The PDK used here is IHP SG13G2 with a modified .lib file: the timing, capacitance and power values were changed, while the .lef, .gds and wire RC files are unchanged. All results below are for the modified .lib, and differ from what the original PDK gives.

## src/rtl/vga_pkg.sv

```systemverilog
// Shared VGA constants: visible raster size, black level and sprite-mover FSM encodings.
package vga_pkg;
  localparam logic [9:0] H_VIS       = 10'd640;
  localparam logic [9:0] V_VIS       = 10'd480;
  localparam logic [7:0] COLOR_BLACK = 8'h00;

  localparam logic [1:0] S_DRAW   = 2'd0;
  localparam logic [1:0] S_UPDATE = 2'd1;
  localparam logic [1:0] S_WAIT   = 2'd2;
endpackage

```

## src/rtl/sprite_renderer_if.sv

```systemverilog
// Timing-generator inputs, movement buttons and DAC-side outputs of the sprite renderer.
interface sprite_renderer_if;
  logic       strobe;
  logic       hsync_in;
  logic       vsync_in;
  logic       active;
  logic [9:0] xpos;
  logic [9:0] ypos;
  logic       btn_up;
  logic       btn_down;
  logic       btn_left;
  logic       btn_right;
  logic [7:0] rgb;
  logic       hsync_out;
  logic       vsync_out;
  logic       frame_tick;

  modport master (
    output strobe, hsync_in, vsync_in, active, xpos, ypos,
           btn_up, btn_down, btn_left, btn_right,
    input  rgb, hsync_out, vsync_out, frame_tick
  );

  modport slave (
    input  strobe, hsync_in, vsync_in, active, xpos, ypos,
           btn_up, btn_down, btn_left, btn_right,
    output rgb, hsync_out, vsync_out, frame_tick
  );
endinterface

```

## src/rtl/sprite_pos_ctrl.sv

```systemverilog
// Sticky movement requests and a vsync-driven FSM that moves the sprite once per frame,
// clamping it to the visible area.
module sprite_pos_ctrl
  import vga_pkg::*;
#(
  parameter logic [9:0] SPR_W  = 10'd32,
  parameter logic [9:0] SPR_H  = 10'd32,
  parameter logic [9:0] STEP   = 10'd4,
  parameter logic [9:0] INIT_X = 10'd304,
  parameter logic [9:0] INIT_Y = 10'd224
) (
  input  logic       clk,
  input  logic       rst,
  input  logic       strobe_i,
  input  logic       vsync_i,
  input  logic       btn_up_i,
  input  logic       btn_down_i,
  input  logic       btn_left_i,
  input  logic       btn_right_i,
  output logic [9:0] spr_x_o,
  output logic [9:0] spr_y_o,
  output logic       frame_tick_o
);

  logic [1:0] state_q, state_d;
  logic [3:0] req_q, req_d;  // {up, down, left, right}
  logic [9:0] spr_x_q, spr_x_d, spr_y_q, spr_y_d;
  logic       vs_prev_q, tick_q;
  logic [3:0] btn;
  logic       upd;

  assign btn = {btn_up_i, btn_down_i, btn_left_i, btn_right_i};
  assign upd = strobe_i && (state_q == S_UPDATE);

  function automatic logic [9:0] move(input logic [9:0] pos, input logic inc,
                                      input logic dec, input logic [9:0] lim);
    logic signed [10:0] p;
    p = $signed({1'b0, pos});
    if (inc && !dec)      p = p + $signed({1'b0, STEP});
    else if (dec && !inc) p = p - $signed({1'b0, STEP});
    if (p < 11'sd0)                return 10'd0;
    if (p > $signed({1'b0, lim}))  return lim;
    return p[9:0];
  endfunction

  always_comb begin
    state_d = state_q;
    req_d   = req_q | btn;
    spr_x_d = spr_x_q;
    spr_y_d = spr_y_q;
    if (strobe_i) begin
      case (state_q)
        S_DRAW:   if (vs_prev_q && !vsync_i) state_d = S_UPDATE;
        S_UPDATE: begin
          state_d = S_WAIT;
          // presses landing on the update clock survive into the next frame
          req_d   = btn;
          spr_x_d = move(spr_x_q, req_q[0], req_q[1], H_VIS - SPR_W);
          spr_y_d = move(spr_y_q, req_q[2], req_q[3], V_VIS - SPR_H);
        end
        S_WAIT:   if (vsync_i) state_d = S_DRAW;
        default:  state_d = S_DRAW;
      endcase
    end
  end

  always_ff @(posedge clk or negedge rst) begin
    if (!rst) begin
      state_q   <= S_DRAW;
      req_q     <= 4'b0;
      spr_x_q   <= INIT_X;
      spr_y_q   <= INIT_Y;
      vs_prev_q <= 1'b1;
      tick_q    <= 1'b0;
    end else begin
      state_q <= state_d;
      req_q   <= req_d;
      spr_x_q <= spr_x_d;
      spr_y_q <= spr_y_d;
      tick_q  <= upd;
      if (strobe_i) vs_prev_q <= vsync_i;
    end
  end

  assign spr_x_o      = spr_x_q;
  assign spr_y_o      = spr_y_q;
  assign frame_tick_o = tick_q;
endmodule

```

## src/rtl/sprite_renderer.sv

```systemverilog
// Two-stage pixel colour pipeline (hit test, then colour select) with matching sync delay.
module sprite_renderer
  import vga_pkg::*;
#(
  parameter logic [9:0] SPR_W        = 10'd32,
  parameter logic [9:0] SPR_H        = 10'd32,
  parameter logic [9:0] STEP         = 10'd4,
  parameter logic [9:0] INIT_X       = 10'd304,
  parameter logic [9:0] INIT_Y       = 10'd224,
  parameter logic [7:0] SPR_COLOR    = 8'hE0,
  parameter logic [7:0] BORDER_COLOR = 8'hFF,
  parameter logic [7:0] BG_COLOR     = 8'h02
) (
  input logic              clk,
  input logic              rst,
  sprite_renderer_if.slave bus
);

  logic [9:0]  spr_x, spr_y;
  logic [10:0] x_end, y_end;
  logic        spr_hit, bord_hit;
  logic        act1_q, spr1_q, bord1_q, hs1_q, vs1_q;
  logic [7:0]  rgb_q, rgb_d;
  logic        hs2_q, vs2_q;

  sprite_pos_ctrl #(
    .SPR_W(SPR_W), .SPR_H(SPR_H), .STEP(STEP), .INIT_X(INIT_X), .INIT_Y(INIT_Y)
  ) u_pos (
    .clk         (clk),
    .rst         (rst),
    .strobe_i    (bus.strobe),
    .vsync_i     (bus.vsync_in),
    .btn_up_i    (bus.btn_up),
    .btn_down_i  (bus.btn_down),
    .btn_left_i  (bus.btn_left),
    .btn_right_i (bus.btn_right),
    .spr_x_o     (spr_x),
    .spr_y_o     (spr_y),
    .frame_tick_o(bus.frame_tick)
  );

  // 11-bit ends so the right/bottom edge never wraps
  assign x_end    = {1'b0, spr_x} + {1'b0, SPR_W};
  assign y_end    = {1'b0, spr_y} + {1'b0, SPR_H};
  assign spr_hit  = (bus.xpos >= spr_x) && ({1'b0, bus.xpos} < x_end) &&
                    (bus.ypos >= spr_y) && ({1'b0, bus.ypos} < y_end);
  assign bord_hit = (bus.xpos == 10'd0) || (bus.xpos == H_VIS - 10'd1) ||
                    (bus.ypos == 10'd0) || (bus.ypos == V_VIS - 10'd1);

  always_comb begin
    rgb_d = COLOR_BLACK;
    if (act1_q) begin
      if (spr1_q)       rgb_d = SPR_COLOR;
      else if (bord1_q) rgb_d = BORDER_COLOR;
      else              rgb_d = BG_COLOR;
    end
  end

  always_ff @(posedge clk or negedge rst) begin
    if (!rst) begin
      act1_q  <= 1'b0;
      spr1_q  <= 1'b0;
      bord1_q <= 1'b0;
      hs1_q   <= 1'b1;
      vs1_q   <= 1'b1;
      rgb_q   <= COLOR_BLACK;
      hs2_q   <= 1'b1;
      vs2_q   <= 1'b1;
    end else if (bus.strobe) begin
      act1_q  <= bus.active;
      spr1_q  <= spr_hit;
      bord1_q <= bord_hit;
      hs1_q   <= bus.hsync_in;
      vs1_q   <= bus.vsync_in;
      rgb_q   <= rgb_d;
      hs2_q   <= hs1_q;
      vs2_q   <= vs1_q;
    end
  end

  assign bus.rgb       = rgb_q;
  assign bus.hsync_out = hs2_q;
  assign bus.vsync_out = vs2_q;
endmodule

```

## src/flat_wrapper.sv

```systemverilog
// flat-port wrapper written by rule: the top's interface ports become plain ports
module sprite_renderer_flat import vga_pkg::*;
#(
  parameter logic [9:0] SPR_W        = 10'd32,
  parameter logic [9:0] SPR_H        = 10'd32,
  parameter logic [9:0] STEP         = 10'd4,
  parameter logic [9:0] INIT_X       = 10'd304,
  parameter logic [9:0] INIT_Y       = 10'd224,
  parameter logic [7:0] SPR_COLOR    = 8'hE0,
  parameter logic [7:0] BORDER_COLOR = 8'hFF,
  parameter logic [7:0] BG_COLOR     = 8'h02
)
  (clk, rst, bus_strobe, bus_hsync_in, bus_vsync_in, bus_active, bus_xpos, bus_ypos, bus_btn_up, bus_btn_down, bus_btn_left, bus_btn_right, bus_rgb, bus_hsync_out, bus_vsync_out, bus_frame_tick);
  sprite_renderer_if bus_i ();
  input logic clk;
  input logic rst;
  input wire logic [$bits(bus_i.strobe)-1:0] bus_strobe;
  input wire logic [$bits(bus_i.hsync_in)-1:0] bus_hsync_in;
  input wire logic [$bits(bus_i.vsync_in)-1:0] bus_vsync_in;
  input wire logic [$bits(bus_i.active)-1:0] bus_active;
  input wire logic [$bits(bus_i.xpos)-1:0] bus_xpos;
  input wire logic [$bits(bus_i.ypos)-1:0] bus_ypos;
  input wire logic [$bits(bus_i.btn_up)-1:0] bus_btn_up;
  input wire logic [$bits(bus_i.btn_down)-1:0] bus_btn_down;
  input wire logic [$bits(bus_i.btn_left)-1:0] bus_btn_left;
  input wire logic [$bits(bus_i.btn_right)-1:0] bus_btn_right;
  output wire logic [$bits(bus_i.rgb)-1:0] bus_rgb;
  output wire logic [$bits(bus_i.hsync_out)-1:0] bus_hsync_out;
  output wire logic [$bits(bus_i.vsync_out)-1:0] bus_vsync_out;
  output wire logic [$bits(bus_i.frame_tick)-1:0] bus_frame_tick;
  assign bus_i.strobe = bus_strobe;
  assign bus_i.hsync_in = bus_hsync_in;
  assign bus_i.vsync_in = bus_vsync_in;
  assign bus_i.active = bus_active;
  assign bus_i.xpos = bus_xpos;
  assign bus_i.ypos = bus_ypos;
  assign bus_i.btn_up = bus_btn_up;
  assign bus_i.btn_down = bus_btn_down;
  assign bus_i.btn_left = bus_btn_left;
  assign bus_i.btn_right = bus_btn_right;
  assign bus_rgb = bus_i.rgb;
  assign bus_hsync_out = bus_i.hsync_out;
  assign bus_vsync_out = bus_i.vsync_out;
  assign bus_frame_tick = bus_i.frame_tick;
  sprite_renderer #(.SPR_W(SPR_W), .SPR_H(SPR_H), .STEP(STEP), .INIT_X(INIT_X), .INIT_Y(INIT_Y), .SPR_COLOR(SPR_COLOR), .BORDER_COLOR(BORDER_COLOR), .BG_COLOR(BG_COLOR)) u_core (.clk(clk), .rst(rst), .bus(bus_i));
endmodule
```

## config.mk

```make
export PLATFORM = ihp-sg13g2
export DESIGN_NAME = sprite_renderer_flat
export DESIGN_NICKNAME = d
export VERILOG_FILES = /design/src/rtl/vga_pkg.sv /design/src/rtl/sprite_renderer_if.sv /design/src/rtl/sprite_pos_ctrl.sv /design/src/rtl/sprite_renderer.sv /design/src/flat_wrapper.sv
export SDC_FILE = /design/constraint.sdc
export NUM_CORES = 1
export LEC_CHECK = 0
export BUFFER_PORTS_ARGS = -buffer_cell sg13g2_buf_2
export CAP_MARGIN = 20
export CORE_ASPECT_RATIO = 1.5
export CORE_MARGIN = 22
export CORE_UTILIZATION = 59
export CTS_CLUSTER_SIZE = 5
export DETAILED_ROUTE_END_ITERATION = 7
export LIB_FILES = /design/modified/sg13g2_stdcell_typ_1p20V_25C.lib
export PLACE_DENSITY = 0.93
export SLEW_MARGIN = 20
export SYNTH_ARGS = -nofsm -noshare
export SYNTH_HDL_FRONTEND = slang
export SYNTH_SLANG_ARGS = --single-unit
```

## constraint.sdc

```tcl
create_clock -name clk -period 3.4 [get_ports clk]
set_input_delay 0 -clock clk [delete_from_list [all_inputs] [get_ports clk]]
set_output_delay 0 -clock clk [all_outputs]
set_load 0.01 [all_outputs]
```

## ihp-sg13g2_excerpts/config.mk

```make
# From ihp-sg13g2/config.mk (excerpt)
# A value set with ?= is a default, which the design's own settings replace.
export DONT_USE_CELLS += \
sg13g2_lgcp_1 \
sg13g2_sighold \
sg13g2_slgcp_1 \
sg13g2_dfrbp_2
export IO_PLACER_V ?= Metal2
export IO_PLACER_H ?= Metal3
export CORE_MARGIN ?= 17.5
export PLACE_DENSITY ?= 0.65
export MIN_ROUTING_LAYER    ?= Metal2
export MAX_ROUTING_LAYER    ?= Metal5
```

## ihp-sg13g2_excerpts/tech.lef

```lef
# From ihp-sg13g2/lef/sg13g2_tech.lef (excerpt)
LAYER Metal1
  TYPE ROUTING ;
  DIRECTION HORIZONTAL ;
  PITCH 0.42 ;
  WIDTH 0.16 ;
END Metal1
LAYER Metal2
  TYPE ROUTING ;
  DIRECTION VERTICAL ;
  PITCH 0.48 ;
  WIDTH 0.20 ;
END Metal2
LAYER Metal3
  TYPE ROUTING ;
  DIRECTION HORIZONTAL ;
  PITCH 0.42 ;
  WIDTH 0.20 ;
END Metal3
LAYER Metal4
  TYPE ROUTING ;
  DIRECTION VERTICAL ;
  PITCH 0.48 ;
  WIDTH 0.20 ;
END Metal4
LAYER Metal5
  TYPE ROUTING ;
  DIRECTION HORIZONTAL ;
  PITCH 0.42 ;
  WIDTH 0.20 ;
END Metal5
# From ihp-sg13g2/lef/sg13g2_stdcell.lef (excerpt)
SITE CoreSite
  CLASS CORE ;
  SIZE 0.48 BY 3.78 ;
END CoreSite
```

## ihp-sg13g2_excerpts/setRC.tcl

```tcl
# From ihp-sg13g2/setRC.tcl (excerpt)
# kohm/um and pF/um, for estimates until the routed wires are extracted.
set_layer_rc -layer Metal2 -resistance 2.53519E-03 -capacitance 1.69121E-04
set_layer_rc -layer Metal3 -resistance 1.54329E-03 -capacitance 1.82832E-04
set_layer_rc -layer Metal4 -resistance 6.31424E-04 -capacitance 1.66454E-04
set_layer_rc -layer Metal5 -resistance 6.84051E-04 -capacitance 8.57431E-05
set_wire_rc -signal -resistance 2.07259E-03 -capacitance 1.73072E-04
set_wire_rc -clock -resistance 2.48603E-03 -capacitance 1.44812E-04
```

## ihp-sg13g2_excerpts/modified/cells.lib

```liberty
/* Modified .lib (not the original IHP SG13G2 values) */
/* An excerpt, not the whole library; the values are the modified ones that the flow read. Cells:
   for some kinds of gate, the type with the most total area after synthesis (run 1). It also covers
   part of the worst setup path after synthesis (run 1). Some of that path's arcs have their delay
   table, with only the index points near the path's slews and loads. Where several tables fit an
   arc's edges, the slowest sets its delay; tables that set no delay on this path are left out.
   Further tables are examples, with their first few index points only. Other cells, attributes and
   tables are omitted. */
/* /design/modified/sg13g2_stdcell_typ_1p20V_25C.lib (modified) */
library (sg13g2_stdcell_typ_1p20V_25C) {
  delay_model : table_lookup;
  capacitive_load_unit (1,pf);
  leakage_power_unit : "1pW";
  time_unit : "1ns";
  voltage_unit : "1V";
  input_threshold_pct_fall : 50;
  input_threshold_pct_rise : 50;
  nom_voltage : 1.2;
  output_threshold_pct_fall : 50;
  output_threshold_pct_rise : 50;
  slew_lower_threshold_pct_fall : 20;
  slew_lower_threshold_pct_rise : 20;
  slew_upper_threshold_pct_fall : 80;
  slew_upper_threshold_pct_rise : 80;
  power_lut_template (POWER_7x7ds1) {
    variable_1 : input_transition_time;
    variable_2 : total_output_net_capacitance;
  }
  lu_table_template (TIMING_DELAY_7x7ds1) {
    variable_1 : input_net_transition;
    variable_2 : total_output_net_capacitance;
  }
  power_lut_template (passive_POWER_7x1ds1) {
    variable_1 : input_transition_time;
  }
  cell (sg13g2_a21oi_1) {
    area : 9.072;
    cell_leakage_power : 125.925;
    pin (Y) {
      direction : "output";
      function : "!((A1*A2)+B1)";
    }
    pin (A1) {
      direction : "input";
      capacitance : 0.00304406;
    }
    pin (A2) {
      direction : "input";
      capacitance : 0.00307998;
    }
    pin (B1) {
      direction : "input";
      capacitance : 0.00290707;
    }
  }
  cell (sg13g2_a221oi_1) {
    area : 14.5152;
    pin (Y) {
      direction : "output";
      function : "!((A1*A2)+(B1*B2)+C1)";
      timing () {
        related_pin : "A2";
        timing_sense : negative_unate;
        timing_type : combinational;
        when : "(A1 * B1 * !B2 * !C1)";
        cell_rise (TIMING_DELAY_7x7ds1) {
          index_1 ("0.0186, 0.0966");
          index_2 ("0.001, 0.0234, 0.039");
          values ( \
            "0.231311, 0.620644, 0.888243", \
            "0.290332, 0.682116, 0.950118" \
          );
        }
      }
    }
    pin (A1) {
      direction : "input";
      capacitance : 0.00299622;
    }
    pin (A2) {
      direction : "input";
      capacitance : 0.00303249;
    }
    pin (B1) {
      direction : "input";
      capacitance : 0.00295378;
    }
    pin (B2) {
      direction : "input";
      capacitance : 0.0030508;
    }
    pin (C1) {
      direction : "input";
      capacitance : 0.00288446;
    }
  }
  cell (sg13g2_and4_1) {
    area : 14.5152;
    cell_leakage_power : 218.749;
    pin (X) {
      direction : "output";
      function : "(A*B*C*D)";
      timing () {
        related_pin : "C";
        timing_sense : positive_unate;
        timing_type : combinational;
        cell_rise (TIMING_DELAY_7x7ds1) {
          index_1 ("0.0186, 0.0966");
          index_2 ("0.001, 0.0234");
          values ( \
            "0.245575, 0.396195", \
            "0.296813, 0.447955" \
          );
        }
      }
    }
    pin (A) {
      direction : "input";
      capacitance : 0.003057;
    }
    pin (B) {
      direction : "input";
      capacitance : 0.00321957;
    }
    pin (C) {
      direction : "input";
      capacitance : 0.00321364;
    }
    pin (D) {
      direction : "input";
      capacitance : 0.0032239;
    }
  }
  cell (sg13g2_buf_1) {
    area : 7.2576;
    cell_leakage_power : 84.9441;
    pin (X) {
      direction : "output";
      function : "A";
    }
    pin (A) {
      direction : "input";
      capacitance : 0.00244446;
    }
  }
  cell (sg13g2_buf_4) {
    area : 14.5152;
    pin (X) {
      direction : "output";
      function : "A";
      timing () {
        related_pin : "A";
        timing_sense : positive_unate;
        timing_type : combinational;
        cell_rise (TIMING_DELAY_7x7ds1) {
          index_1 ("0.174, 0.3294, 0.6408");
          index_2 ("0.001, 0.0936");
          values ( \
            "0.18611, 0.289948", \
            "0.243681, 0.354548", \
            "0.328021, 0.450138" \
          );
        }
      }
    }
    pin (A) {
      direction : "input";
      capacitance : 0.00399832;
    }
  }
  cell (sg13g2_dfrbpq_1) {
    area : 48.9888;
    cell_leakage_power : 689.197;
    pin (Q) {
      direction : "output";
      function : "IQ";
      timing () {
        related_pin : "CLK";
        timing_sense : non_unate;
        timing_type : rising_edge;
        cell_fall (TIMING_DELAY_7x7ds1) {
          index_1 ("0.0186, 0.0966");
          index_2 ("0.001, 0.0234, 0.039");
          values ( \
            "0.274627, 0.37223, 0.433841", \
            "0.341571, 0.439398, 0.501253" \
          );
        }
      }
    }
    pin (CLK) {
      direction : "input";
      capacitance : 0.00390525;
      internal_power () {
        rise_power (passive_POWER_7x1ds1) {
          index_1 ("0.0186, 0.0966, 0.174");
          values ( \
            "0.0106049, 0.0102341, 0.0102594" \
          );
        }
      }
    }
    pin (D) {
      direction : "input";
      capacitance : 0.00200166;
    }
    pin (RESET_B) {
      direction : "input";
      capacitance : 0.00717219;
    }
    ff (IQ,IQN) {
      clear : "RESET_B'";
      clocked_on : "CLK";
      next_state : "D";
    }
  }
  cell (sg13g2_inv_1) {
    area : 5.4432;
    cell_leakage_power : 89.4645;
    pin (Y) {
      direction : "output";
      function : "!(A)";
      timing () {
        related_pin : "A";
        timing_sense : negative_unate;
        timing_type : combinational;
        cell_rise (TIMING_DELAY_7x7ds1) {
          index_1 ("0.0186, 0.0966, 0.174");
          index_2 ("0.001, 0.0234");
          values ( \
            "0.0298188, 0.123101", \
            "0.0577584, 0.1847", \
            "0.071716, 0.233493" \
          );
        }
      }
    }
    pin (A) {
      direction : "input";
      capacitance : 0.00398576;
    }
  }
  cell (sg13g2_mux2_1) {
    area : 18.144;
    cell_leakage_power : 275.9;
    pin (X) {
      direction : "output";
      function : "(!S*A0)+(S*A1)";
      timing () {
        related_pin : "S";
        timing_sense : negative_unate;
        timing_type : combinational;
        when : "(A0 * !A1)";
        cell_fall (TIMING_DELAY_7x7ds1) {
          index_1 ("0.174, 0.3294, 0.6408");
          index_2 ("0.001, 0.0234, 0.039");
          values ( \
            "0.315024, 0.422419, 0.481748", \
            "0.364765, 0.472314, 0.531479", \
            "0.43752, 0.545108, 0.604428" \
          );
        }
      }
    }
    pin (A0) {
      direction : "input";
      capacitance : 0.00358691;
    }
    pin (A1) {
      direction : "input";
      capacitance : 0.00372115;
    }
    pin (S) {
      direction : "input";
      capacitance : 0.0065149;
    }
  }
  cell (sg13g2_nand2_1) {
    area : 7.2576;
    cell_leakage_power : 104.807;
    pin (Y) {
      direction : "output";
      function : "!(A*B)";
      internal_power () {
        related_pin : "B";
        rise_power (POWER_7x7ds1) {
          index_1 ("0.0186, 0.0966, 0.174");
          index_2 ("0.001, 0.0234, 0.039");
          values ( \
            "0.00159206, 0.00171248, 0.00169234", \
            "0.00146756, 0.00160138, 0.00160562", \
            "0.00156251, 0.00155105, 0.00158133" \
          );
        }
      }
    }
    pin (A) {
      direction : "input";
      capacitance : 0.0034054;
    }
    pin (B) {
      direction : "input";
      capacitance : 0.00351418;
    }
  }
  cell (sg13g2_nand2b_1) {
    area : 9.072;
    pin (Y) {
      direction : "output";
      function : "!(!A_N*B)";
      timing () {
        related_pin : "A_N";
        timing_sense : positive_unate;
        timing_type : combinational;
        cell_fall (TIMING_DELAY_7x7ds1) {
          index_1 ("0.0966, 0.174");
          index_2 ("0.001, 0.0234");
          values ( \
            "0.144184, 0.29106", \
            "0.174557, 0.321884" \
          );
        }
      }
    }
    pin (A_N) {
      direction : "input";
      capacitance : 0.00264577;
    }
    pin (B) {
      direction : "input";
      capacitance : 0.00356994;
    }
  }
  cell (sg13g2_nor2_1) {
    area : 7.2576;
    cell_leakage_power : 72.9727;
    pin (Y) {
      direction : "output";
      function : "!(A+B)";
    }
    pin (A) {
      direction : "input";
      capacitance : 0.00343597;
    }
    pin (B) {
      direction : "input";
      capacitance : 0.00329854;
    }
  }
  cell (sg13g2_nor3_1) {
    area : 9.072;
    pin (Y) {
      direction : "output";
      function : "!(A+B+C)";
      timing () {
        related_pin : "C";
        timing_sense : negative_unate;
        timing_type : combinational;
        cell_rise (TIMING_DELAY_7x7ds1) {
          index_1 ("0.0966, 0.174, 0.3294");
          index_2 ("0.001, 0.0234");
          values ( \
            "0.0887201, 0.316705", \
            "0.107001, 0.350368", \
            "0.132567, 0.416762" \
          );
        }
      }
    }
    pin (A) {
      direction : "input";
      capacitance : 0.00340241;
    }
    pin (B) {
      direction : "input";
      capacitance : 0.00341515;
    }
    pin (C) {
      direction : "input";
      capacitance : 0.0032756;
    }
  }
  cell (sg13g2_o21ai_1) {
    area : 9.072;
    cell_leakage_power : 172.23;
    pin (Y) {
      direction : "output";
      function : "!((A1+A2)*B1)";
      timing () {
        related_pin : "A1";
        timing_sense : negative_unate;
        timing_type : combinational;
        cell_rise (TIMING_DELAY_7x7ds1) {
          index_1 ("0.0186, 0.0966, 0.174");
          index_2 ("0.001, 0.0234");
          values ( \
            "0.0855571, 0.286243", \
            "0.122046, 0.327721", \
            "0.145772, 0.363219" \
          );
        }
      }
      internal_power () {
        related_pin : "B1";
        rise_power (POWER_7x7ds1) {
          index_1 ("0.0186, 0.0966");
          index_2 ("0.001, 0.0234");
          values ( \
            "0.0017434, 0.00227209", \
            "0.00158552, 0.00202911" \
          );
        }
      }
    }
    pin (A1) {
      direction : "input";
      capacitance : 0.00472017;
    }
    pin (A2) {
      direction : "input";
      capacitance : 0.00467684;
    }
    pin (B1) {
      direction : "input";
      capacitance : 0.00449348;
    }
  }
  cell (sg13g2_or2_1) {
    area : 9.072;
    cell_leakage_power : 162.002;
    pin (X) {
      direction : "output";
      function : "(A+B)";
      timing () {
        related_pin : "A";
        timing_sense : positive_unate;
        timing_type : combinational;
        cell_rise (TIMING_DELAY_7x7ds1) {
          index_1 ("0.0186, 0.0966");
          index_2 ("0.001, 0.0234");
          values ( \
            "0.10146, 0.220214", \
            "0.168355, 0.28805" \
          );
        }
      }
    }
    pin (A) {
      direction : "input";
      capacitance : 0.00301187;
    }
    pin (B) {
      direction : "input";
      capacitance : 0.00280249;
    }
  }
  cell (sg13g2_xnor2_1) {
    area : 14.5152;
    cell_leakage_power : 251.249;
    pin (Y) {
      direction : "output";
      function : "!(A^B)";
      timing () {
        related_pin : "A";
        timing_sense : non_unate;
        timing_type : combinational;
        cell_rise (TIMING_DELAY_7x7ds1) {
          index_1 ("0.0186, 0.0966, 0.174");
          index_2 ("0.001, 0.0234");
          values ( \
            "0.0685391, 0.234883", \
            "0.103242, 0.275415", \
            "0.124799, 0.310422" \
          );
        }
      }
    }
    pin (A) {
      direction : "input";
      capacitance : 0.00579044;
    }
    pin (B) {
      direction : "input";
      capacitance : 0.00524096;
    }
  }
}
```

Results with the modified .lib:
The excerpt's cells in the synthesized netlist (run 1).
Instances and area: dfrbpq_1 (count 32, area of all instances 1567.6 um2); o21ai_1 (count 55, area of all instances 499.0 um2); nand2_1 (count 33, area of all instances 239.5 um2); a21oi_1 (count 25, area of all instances 226.8 um2); nor2_1 (count 31, area of all instances 225.0 um2); a221oi_1 (count 10, area of all instances 145.2 um2); buf_1 (count 20, area of all instances 145.2 um2); inv_1 (count 25, area of all instances 136.1 um2); nand2b_1 (count 15, area of all instances 136.1 um2); nor3_1 (count 10, area of all instances 90.7 um2); and4_1 (count 5, area of all instances 72.6 um2); mux2_1 (count 4, area of all instances 72.6 um2); or2_1 (count 6, area of all instances 54.4 um2); buf_4 (count 2, area of all instances 29.0 um2); xnor2_1 (count 1, area of all instances 14.5 um2); types not in the excerpt (17) (count 107, area of all instances 1173.3 um2); total (count 381, area of all instances 4827.6 um2).

Slew, load and delay along the worst setup path after synthesis (run 1). Ideal clock, no wire load.

Kind: reg2reg. Launch clock arrival: 0.0000 ns.

Arcs: dfrbpq_1 (pins CLK -> Q, transitions rise -> fall, input transition 0.0000 ns, fanout 8, load 0.0252 pF, arc delay 0.3632 ns, output arrival 0.3632 ns); nand2b_1 (pins A_N -> Y, transitions fall -> fall, input transition 0.1494 ns, fanout 3, load 0.0098 pF, arc delay 0.2224 ns, output arrival 0.5855 ns); nor3_1 (pins C -> Y, transitions fall -> rise, input transition 0.1112 ns, fanout 3, load 0.0164 pF, arc delay 0.2514 ns, output arrival 0.8370 ns); mux2_1 (pins S -> X, transitions rise -> fall, input transition 0.2740 ns, fanout 3, load 0.0100 pF, arc delay 0.3902 ns, output arrival 1.2272 ns); and4_1 (pins B -> X, transitions fall -> fall, input transition 0.0930 ns, fanout 1, load 0.0030 pF, arc delay 0.1991 ns, output arrival 1.4263 ns); a221oi_1 (pins A2 -> Y, transitions fall -> rise, input transition 0.0510 ns, fanout 1, load 0.0042 pF, arc delay 0.3110 ns, output arrival 1.7373 ns); buf_4 (pins A -> X, transitions rise -> rise, input transition 0.2390 ns, fanout 10, load 0.0323 pF, arc delay 0.2463 ns, output arrival 1.9836 ns); and4_1 (pins C -> X, transitions rise -> rise, input transition 0.0754 ns, fanout 1, load 0.0030 pF, arc delay 0.2961 ns, output arrival 2.2797 ns); a221oi_1 (pins C1 -> Y, transitions rise -> fall, input transition 0.0742 ns, fanout 1, load 0.0020 pF, arc delay 0.0898 ns, output arrival 2.3695 ns).

Arrival time: 2.3695 ns. Data required time: 3.0915 ns. Setup slack: 0.7220 ns.

Results with the modified .lib:
==> qor.txt, run 1 <==
CP max-delay cell - a221oi_1
# diodes - 0
critical hold path startpoint - bus_active
Max clock buf depth - 2
max-cap violation count - 0
Startpoint Class - flip-flop
Seq/Total Area, Yosys - 0.3247
cell count after synthesis - 381
First-pass DRT Iterations - 4
clock root cell - buf_4
Yosys reg bits - 32
commonest non-fill, non-tap cell in the layout - o21ai_1
Die Y-Extent - 154.8 um
fraction of layout cells with a size suffix above 1 - 0.1253
via count - 2985
Top-Level Pins - 41
R2R Setup Slk - 180 ps
Tightest Pin Transition - 803.1 ps
n_taps - 0
clock slew at reported path FFs - 60 ps
RSZ-0062 raised after global routing - false
Ys Warns - 1
die area - 18240 um2
final setup vio count - 0
CTS tree - built
Power per Cell Area - 256.1 nW/um2
Mapped Area - 4828 um2
wirelength, routed - 10.06 mm
crit path from - u_core.u_pos.spr_x_o[3]
HPWL after detailed placement - 8.031 mm
most frequent cells in the layout - o21ai_1 (55), buf_2 (40), nand2_1 (33)
Filler cells - 428
H-tree Lvls - 3
vias in the first global route - 2642
final-report max-slew violation count - 0
port bufs - 40
Slew HR - 0.6797
standard-cell rows - 29
CP endpoint kind - flip-flop
Tot GR Track Use - 0.07681
worst hold slack - 27.68 ps
minimum clock period - 3221 ps
distinct cell type count after synthesis - 32
CP bufs+invs - 0
Starting Density - 0.5997
CP required - 3400 ps
Die W - 117.9 um
Hold WC Path Type - in -> reg
Leakage - 165.8 nW
Post-DRT Antenna Nets - 0
CP cell instances - nand3b_1 -> o21ai_1 -> nand3_1 -> and4_1 -> a221oi_1 -> and4_1 -> a221oi_1
crit-path leading delay family - simple AND/OR/NAND/NOR gates
Syn Nets - 411
core area - 8050 um2
Hold Fails Final Rpt - 0
Worst-Skew Late Latency - 310 ps
DR WL/cell - 22.91 um
synth top area cells - dfrbpq_1 (32%), o21ai_1 (10%), nand2_1 (5.0%), a21oi_1 (4.7%), nor2_1 (4.7%)
RR Startpoint - u_core.u_pos.spr_x_o[3]
fin crit share - 0.9473
DRC viols - 0
first-pass GRT wire length - 15.90 mm
Post-Syn Area per Cell - 12.67 um2
status - completed
VDD IR max - 1.885 mV
vias per cell - 6.800
total grt overflow - 0
dpl ws - 281.2 ps
CP Max Fanout - 8
Synth area leader - dfrbpq_1
setup ws final - 179.2 ps
clk sinks - 32
CP peak stage delay - 570 ps
largest net degree at the start of global routing - 9
fmax - 0.3105 GHz
Worst Path Arrival - 3230 ps
synthesis-to-layout area growth - 11.35%
Worst Skew - 4.646 ps
initial antenna violation count - 0
Placer Congestion - 0.5421
area fraction of the dominant cell type after synthesis - 0.3247
Final TNS setup - 0 ps
Crit Path Class - reg -> reg
Iter 0 DRT Violations - 210
nets - 471
Num CTS Buffers - 9
max-fanout violation count - 0
==> synth_stat cells <==
cell      instances
or4_1             1
nand2b_1         15
buf_4             2
and2_1            7
buf_2             1
buf_1            20
nor2b_2           1
nand3_1          18
nor2b_1          17
nand2_1          33
a22oi_1          15
nor2_1           31
or4_2             1
nor4_1            8
xnor2_1           1
buf_8             3
a221oi_1         10
and4_1            5
a21oi_1          25
nand3b_1          8
and3_1            3
nand4_1          10
o21ai_1          55
or3_1             2
inv_1            25
nor3_1           10
a21o_1            8
nor2_2            1
mux2_1            4
or2_2             3
or2_1             6
dfrbpq_1         32
==> timing repair <==
| action | 4_1_cts | 5_1_grt |
|---|---|---|
| hold buffers | 6 | 0 |
| hold endpoints to repair | 6 | 0 |
| endpoints found under the setup margin | 0 | 0 |
| gates resized for setup | 0 | 0 |
| setup buffers | 0 | 0 |
==> metal layers <==
layer,wire (um),global-route usage,up-vias
Metal4,680,0.001852,3
Metal1,-,-,1499
Metal2,5549,0.2296,1335
Metal3,3811,0.09451,148
Metal5,14,0,-
==> power by group <==
| part | internal [W] | switching, W |
|---|---|---|
| Combinational | 0.000199 | 0.000343 |
| Clock | 0.0000724 | 0.000104 |
| Sequential | 0.000582 | 0.0000762 |
| Total | 0.000854 | 0.000523 |
==> through the flow <==
stage | power [W] | area (um2) | instances | utilization
floorplan | 0.001074 | 4828 | 381 | -
global placement | 0.001168 | 5147 | 424 | 0.6394
detailed placement | 0.001191 | 5147 | 424 | 0.6394
CTS | 0.001371 | 5376 | 439 | 0.6678
global route | 0.001458 | 5376 | 439 | 0.6678
finish | 0.001377 | 5376 | 439 | 0.6678
==> layout make-up <==
cell class              instances  area [um2]  share of cell area
flip-flops and latches         32        1568              0.2916
multi-input cells             298        2870              0.5339
inverters                      25       136.1             0.02531
repair buffers                 75       671.3              0.1249
clock buffers                   9       130.6             0.02430
==> registers in the layout, indices dropped and copies added (netlist names), 2 cells and up <==
signal                flops
u_core.u_pos.spr_x_o      8
u_core.u_pos.spr_y_o      7
u_core.u_pos.req_q        4
u_core.bus.rgb            3
u_core.u_pos.state_q      2
==> path summary, 6_finish.rpt <==
kind,endpoint,cells past startpoint
setup / recovery,u_core.u_pos.spr_x_o[8],7
max in group asynchronous,u_core.u_pos.spr_y_o[6],3
setup reg to reg,u_core.u_pos.spr_x_o[8],7
min in group asynchronous,u_core.u_pos.spr_x_o[6],1
hold / removal,u_core.act1_q,2
hold reg to reg,u_core.bus.hsync_out,2
==> logic make-up (layout without fill, tap and decap cells) <==
kind of cell | count (synthesis) | in the layout | share of synthesized area
compound gates | 113 | 113 | 0.2352
xor+xnor | 1 | 1 | 0.003007
flops | 32 | 32 | 0.3247
mux | 4 | 4 | 0.01503
buf+inv | 51 | 109 | 0.08081
simple gates | 180 | 180 | 0.3413
(Power assumes the default switching activity.)
==> inputs of run 2 (changes only) <==
- HOLD_SLACK_MARGIN: not set -> 0.1
Results with the modified .lib:
==> qor.txt, run 2 (synthesis results as in run 1) <==
status - completed
Die Y-Extent - 154.8 um
Filler cells - 414
n_taps - 0
CP max-delay cell - a221oi_1
DRC viols - 0
CP peak stage delay - 580 ps
# diodes - 0
max-fanout violation count - 0
Slew HR - 0.6927
wirelength, routed - 10.16 mm
fraction of layout cells with a size suffix above 1 - 0.1244
Top-Level Pins - 41
Leakage - 166.2 nW
max-cap violation count - 0
initial antenna violation count - 0
First-pass DRT Iterations - 4
Num CTS Buffers - 9
Placer Congestion - 0.5421
DR WL/cell - 22.98 um
Tightest Pin Transition - 770.5 ps
Tot GR Track Use - 0.07822
final setup vio count - 0
Post-DP Area - 5147 um2
fin crit share - 0.9523
RSZ-0062 raised after global routing - false
Final TNS setup - 0 ps
HPWL after detailed placement - 8.031 mm
core area - 8050 um2
CTS resizes - 0
Final Total Pwr - 0.001378 W
minimum clock period - 3238 ps
CP required - 3400 ps
VDD IR max - 2.408 mV
Max clock buf depth - 2
Hold Fails Final Rpt - 0
via count - 2979
CP endpoint kind - flip-flop
Worst-Skew Late Latency - 310 ps
sequential cell area - 1568 um2
Startpoint Class - flip-flop
Worst Skew - 5.227 ps
port bufs - 40
commonest non-fill, non-tap cell in the layout - o21ai_1
Crit Path Class - reg -> reg
Worst Path Arrival - 3240 ps
Hold WC Path Type - in -> reg
clock root cell - buf_4
nets - 474
Power per Cell Area - 254.0 nW/um2
most frequent cells in the layout - o21ai_1 (55), buf_2 (40), nand2_1 (33)
largest net degree at the start of global routing - 9
clock slew at reported path FFs - 60 ps
CP Max Fanout - 8
Starting Density - 0.5997
synthesis-to-layout area growth - 12.36%
Iter 0 DRT Violations - 199
die area - 18240 um2
Post-DRT Antenna Nets - 0
vias in the first global route - 2650
multi-input logic area - 2870 um2
Design Area, Final - 5425 um2
first-pass GRT wire length - 16.13 mm
Die W - 117.9 um
fmax - 0.3089 GHz
max FFs per register - 8
total grt overflow - 0
final-report max-slew violation count - 0
clk sinks - 32
vias per cell - 6.740
CP cell instances - nand3b_1 -> o21ai_1 -> nand3_1 -> and4_1 -> a221oi_1 -> and4_1 -> a221oi_1
CTS tree - built
H-tree Lvls - 3
standard-cell rows - 29
[run 2: changes by cell type in the layout (fill, tap and decap cells not counted)]
cell	change
dlygate4sd3_1	+3
[run 2: layer usage]
| layer | vias to the layer above | GRT usage | wire length (um) |
|---|---|---|---|
| Metal5 | - | 0 | 14 |
| Metal2 | 1329 | 0.2339 | 5550 |
| Metal1 | 1504 | - | - |
| Metal3 | 143 | 0.09588 | 3809 |
| Metal4 | 3 | 0.002381 | 783 |
[run 2: layout make-up]
class,count,share of cell area
inverters,25,0.02508
clock buffers,9,0.02408
flip-flops and latches,32,0.2890
multi-input cells,298,0.5291
repair buffers,78,0.1328
[run 2: stage by stage]
step	util	std cells	hold slack, ps	setup slack [ps]
after floorplan	-	381	136.0	722.0
after global placement	0.6394	424	225.3	422.5
after detailed placement	0.6394	424	254.4	281.2
after CTS	0.6739	442	254.1	260.2
after global routing	0.6739	442	288.5	3.481
final	0.6739	442	273.1	162.2
[run 2: final timing paths]
check	start	to	slack [ps]	depth (start not counted)
worst min-delay path	bus_ypos[9]	u_core.bord1_q	270	4
worst max register to register	u_core.u_pos.spr_x_o[3]	u_core.u_pos.spr_x_o[8]	160	7
worst max-delay path	u_core.u_pos.spr_x_o[3]	u_core.u_pos.spr_x_o[8]	160	7
max in group asynchronous	rst	u_core.u_pos.spr_y_o[6]	1900	4
min in group asynchronous	rst	u_core.u_pos.spr_x_o[6]	590	2
worst min register to register	u_core.hs1_q	u_core.bus.hsync_out	570	2
[run 2: where the power goes]
| group | switching (W) | internal [W] |
|---|---|---|
| Clock | 0.000105 | 0.0000724 |
| Sequential | 0.0000756 | 0.000582 |
| Combinational | 0.000342 | 0.000201 |
| Total | 0.000523 | 0.000855 |
[run 2: timing repair]
item,CTS,global route
hold endpoints to repair,11,0
setup endpoints to repair,0,0
hold buffers,9,0
setup buffers,0,0
[run 2: worst max-delay path, delay by kind of cell, from the launching register on]
kind / cells / cell delay, ps
AND/OR/NAND/NOR: 4 / 1520
AO/OA/AOI/OAI: 3 / 910
flip-flops: 1 / 490
==> inputs of run 3 (changes only) <==
- ABC_AREA: not set -> 1
- PLACE_DENSITY: 0.93 -> 0.94
Results with the modified .lib:
==> qor.txt, run 3 <==
clock slew at reported path FFs - 60 ps
CP endpoint kind - flip-flop
die area - 17610 um2
Crit Path Class - reg -> reg
Metal4 WL post-DR - 657 um
CP Max Fanout - 8
Top-Level Pins - 41
Tightest Pin Transition - 396.2 ps
commonest non-fill, non-tap cell in the layout - nor2_1
DRC viols - 0
cell count after synthesis - 403
final-report max-slew violation count - 0
H-tree Lvls - 3
most frequent cell after synthesis - nor2_1
Power per Cell Area - 288.9 nW/um2
max-fanout violation count - 0
CP required - 3500 ps
fraction of layout cells with a size suffix above 1 - 0.1447
Iter 0 DRT Violations - 149
Placer Congestion - 0.5396
max-cap violation count - 0
minimum clock period - 2447 ps
vias per cell - 6.037
fmax - 0.4087 GHz
most frequent cells in the layout - nor2_1 (101), inv_1 (69), nor3_1 (45)
CTS resizes - 0
Post-DRT Antenna Nets - 0
Leakage - 145.4 nW
WL Metal3 - 3.240 mm
Hold Buf Count CTS - 11
Num CTS Buffers - 9
n_taps - 0
standard-cell rows - 28
Post-Syn Area per Cell - 11.36 um2
highest routed metal layer - Metal5
crit path from - u_core.u_pos.spr_x_o[5]
synthesis-to-layout area growth - 14.67%
nets - 495
Die W - 115.9 um
Tot GR Track Use - 0.07639
Hold WC Path Type - in -> async
clk sinks - 32
Worst Path Arrival - 2550 ps
Setup crit end - u_core.u_pos.spr_x_o[3]
Final TNS setup - 0 ps
Top FF cell, synth - dfrbpq_1
Yosys reg bits - 32
wirelength, routed - 9.472 mm
Synth area leader - dfrbpq_1
status - completed
top post-synthesis cells by count - nor2_1 (101), inv_1 (69), nor3_1 (45)
Die Y-Extent - 151.9 um
Design Area, Final - 5249 um2
VDD IR max - 5.723 mV
Slew HR - 0.8420
fin crit share - 0.7196
final setup vio count - 0
synth top area cells - dfrbpq_1 (34%), nor2_1 (16%), nor3_1 (8.9%), inv_1 (8.2%), nand2_1 (5.9%)
Seq/Total Area, Yosys - 0.3425
DR WL/cell - 20.46 um
Post-DP Area - 4939 um2
core area - 7570 um2
Starting Density - 0.6047
distinct cell type count after synthesis - 26
first-pass GRT wire length - 15.45 mm
worst r2r path cells - 10
Syn Nets - 433
Ys Warns - 1
First-pass DRT Iterations - 4
Worst Skew - 6.582 ps
Worst R2R End - u_core.u_pos.spr_x_o[3]
Hold Fails Final Rpt - 0
via count - 2795
CTS tree - built
Setup Fix Bufs, Post-CTS - 0
RSZ-0062 raised after global routing - false
Filler cells - 386
largest net degree at the start of global routing - 9
# diodes - 0
initial antenna violation count - 0
R2R Setup Slk - 950 ps
HPWL after detailed placement - 7.388 mm
Worst-Skew Late Latency - 310 ps
total grt overflow - 0
max FFs per register - 8
port bufs - 40
vias in the first global route - 2525
area fraction of the dominant cell type after synthesis - 0.3425
Metal2 wire length - 5.549 mm
clock root cell - buf_4
Mapped Area - 4578 um2
RR Startpoint - u_core.u_pos.spr_x_o[5]
Startpoint Class - flip-flop
Max clock buf depth - 2
## run 3: changes by cell type after synthesis, sizes merged, moves of 14 or more
cell    change
nor2       +72
buf        -17
inv        +48
nand2b     -14
nand3      -15
o21ai      -38
nor3       +38
## run 3: worst min path at each step
stage                      start           endpoint  slack (ps)  depth (start not counted)
floorplan             bus_strobe      u_core.act1_q         130                          1
global placement    bus_hsync_in       u_core.hs1_q         230                          2
detailed placement  bus_hsync_in       u_core.hs1_q         230                          2
CTS                          rst  u_core.bus.rgb[4]         100                          1
global route                 rst     u_core.bord1_q         110                          1
finish                       rst     u_core.bord1_q         100                          1
## run 3: metrics by stage
step	hold slack, ps	setup slack [ps]	utilization	instances	total power [W]
3_3_place_gp	225.5	1171	0.6524	443	0.001293
6_report	103.1	953.2	0.6934	463	0.001516
4_1_cts	100.8	1009	0.6934	463	0.001507
3_5_place_dp	232.5	1077	0.6524	443	0.001319
5_1_grt	110.5	797.3	0.6934	463	0.001613
2_1_floorplan	134.5	1436	-	403	0.001173
## run 3: cell families (layout without fill, tap and decap cells)
| logic type | count (synthesis) | count (layout) | synth area share |
|---|---|---|---|
| simple gates | 234 | 234 | 0.4257 |
| buf+inv | 82 | 142 | 0.1031 |
| compound gates | 43 | 43 | 0.08951 |
| flops | 32 | 32 | 0.3425 |
| xor+xnor | 11 | 11 | 0.03488 |
| mux | 1 | 1 | 0.004360 |
## run 3: critical path, cell delays in order, from the launching register on
cell      delay (ps)
dfrbpq_1         460
inv_2            190
nor2_1           200
inv_1            220
nor4_2           250
mux2_2           400
nor2b_2           80
nor2b_2          140
nor3_1           160
nor2b_1           80
inv_1             60
## run 3: where the power goes
part           switching [W]  internal [W]  total, W
Sequential         0.0000872      0.000620  0.000707
Combinational       0.000402      0.000231  0.000633
Clock               0.000104     0.0000724  0.000176
Total               0.000593      0.000924   0.00152
## run 3: area by class of cell
type	instances	area (um2)	share of cell area
Timing Repair Buffer	60	607.8	0.1158
Clock buffer	9	130.6	0.02489
Sequential cell	32	1568	0.2987
Multi-Input combinational cell	289	2538	0.4836
Inverter	73	404.6	0.07708
## run 3: metal layers
layer | global-route usage | vias up
Metal5 | 0 | -
Metal4 | 0.004288 | 4
Metal3 | 0.08877 | 153
Metal2 | 0.2326 | 1227
Metal1 | - | 1411
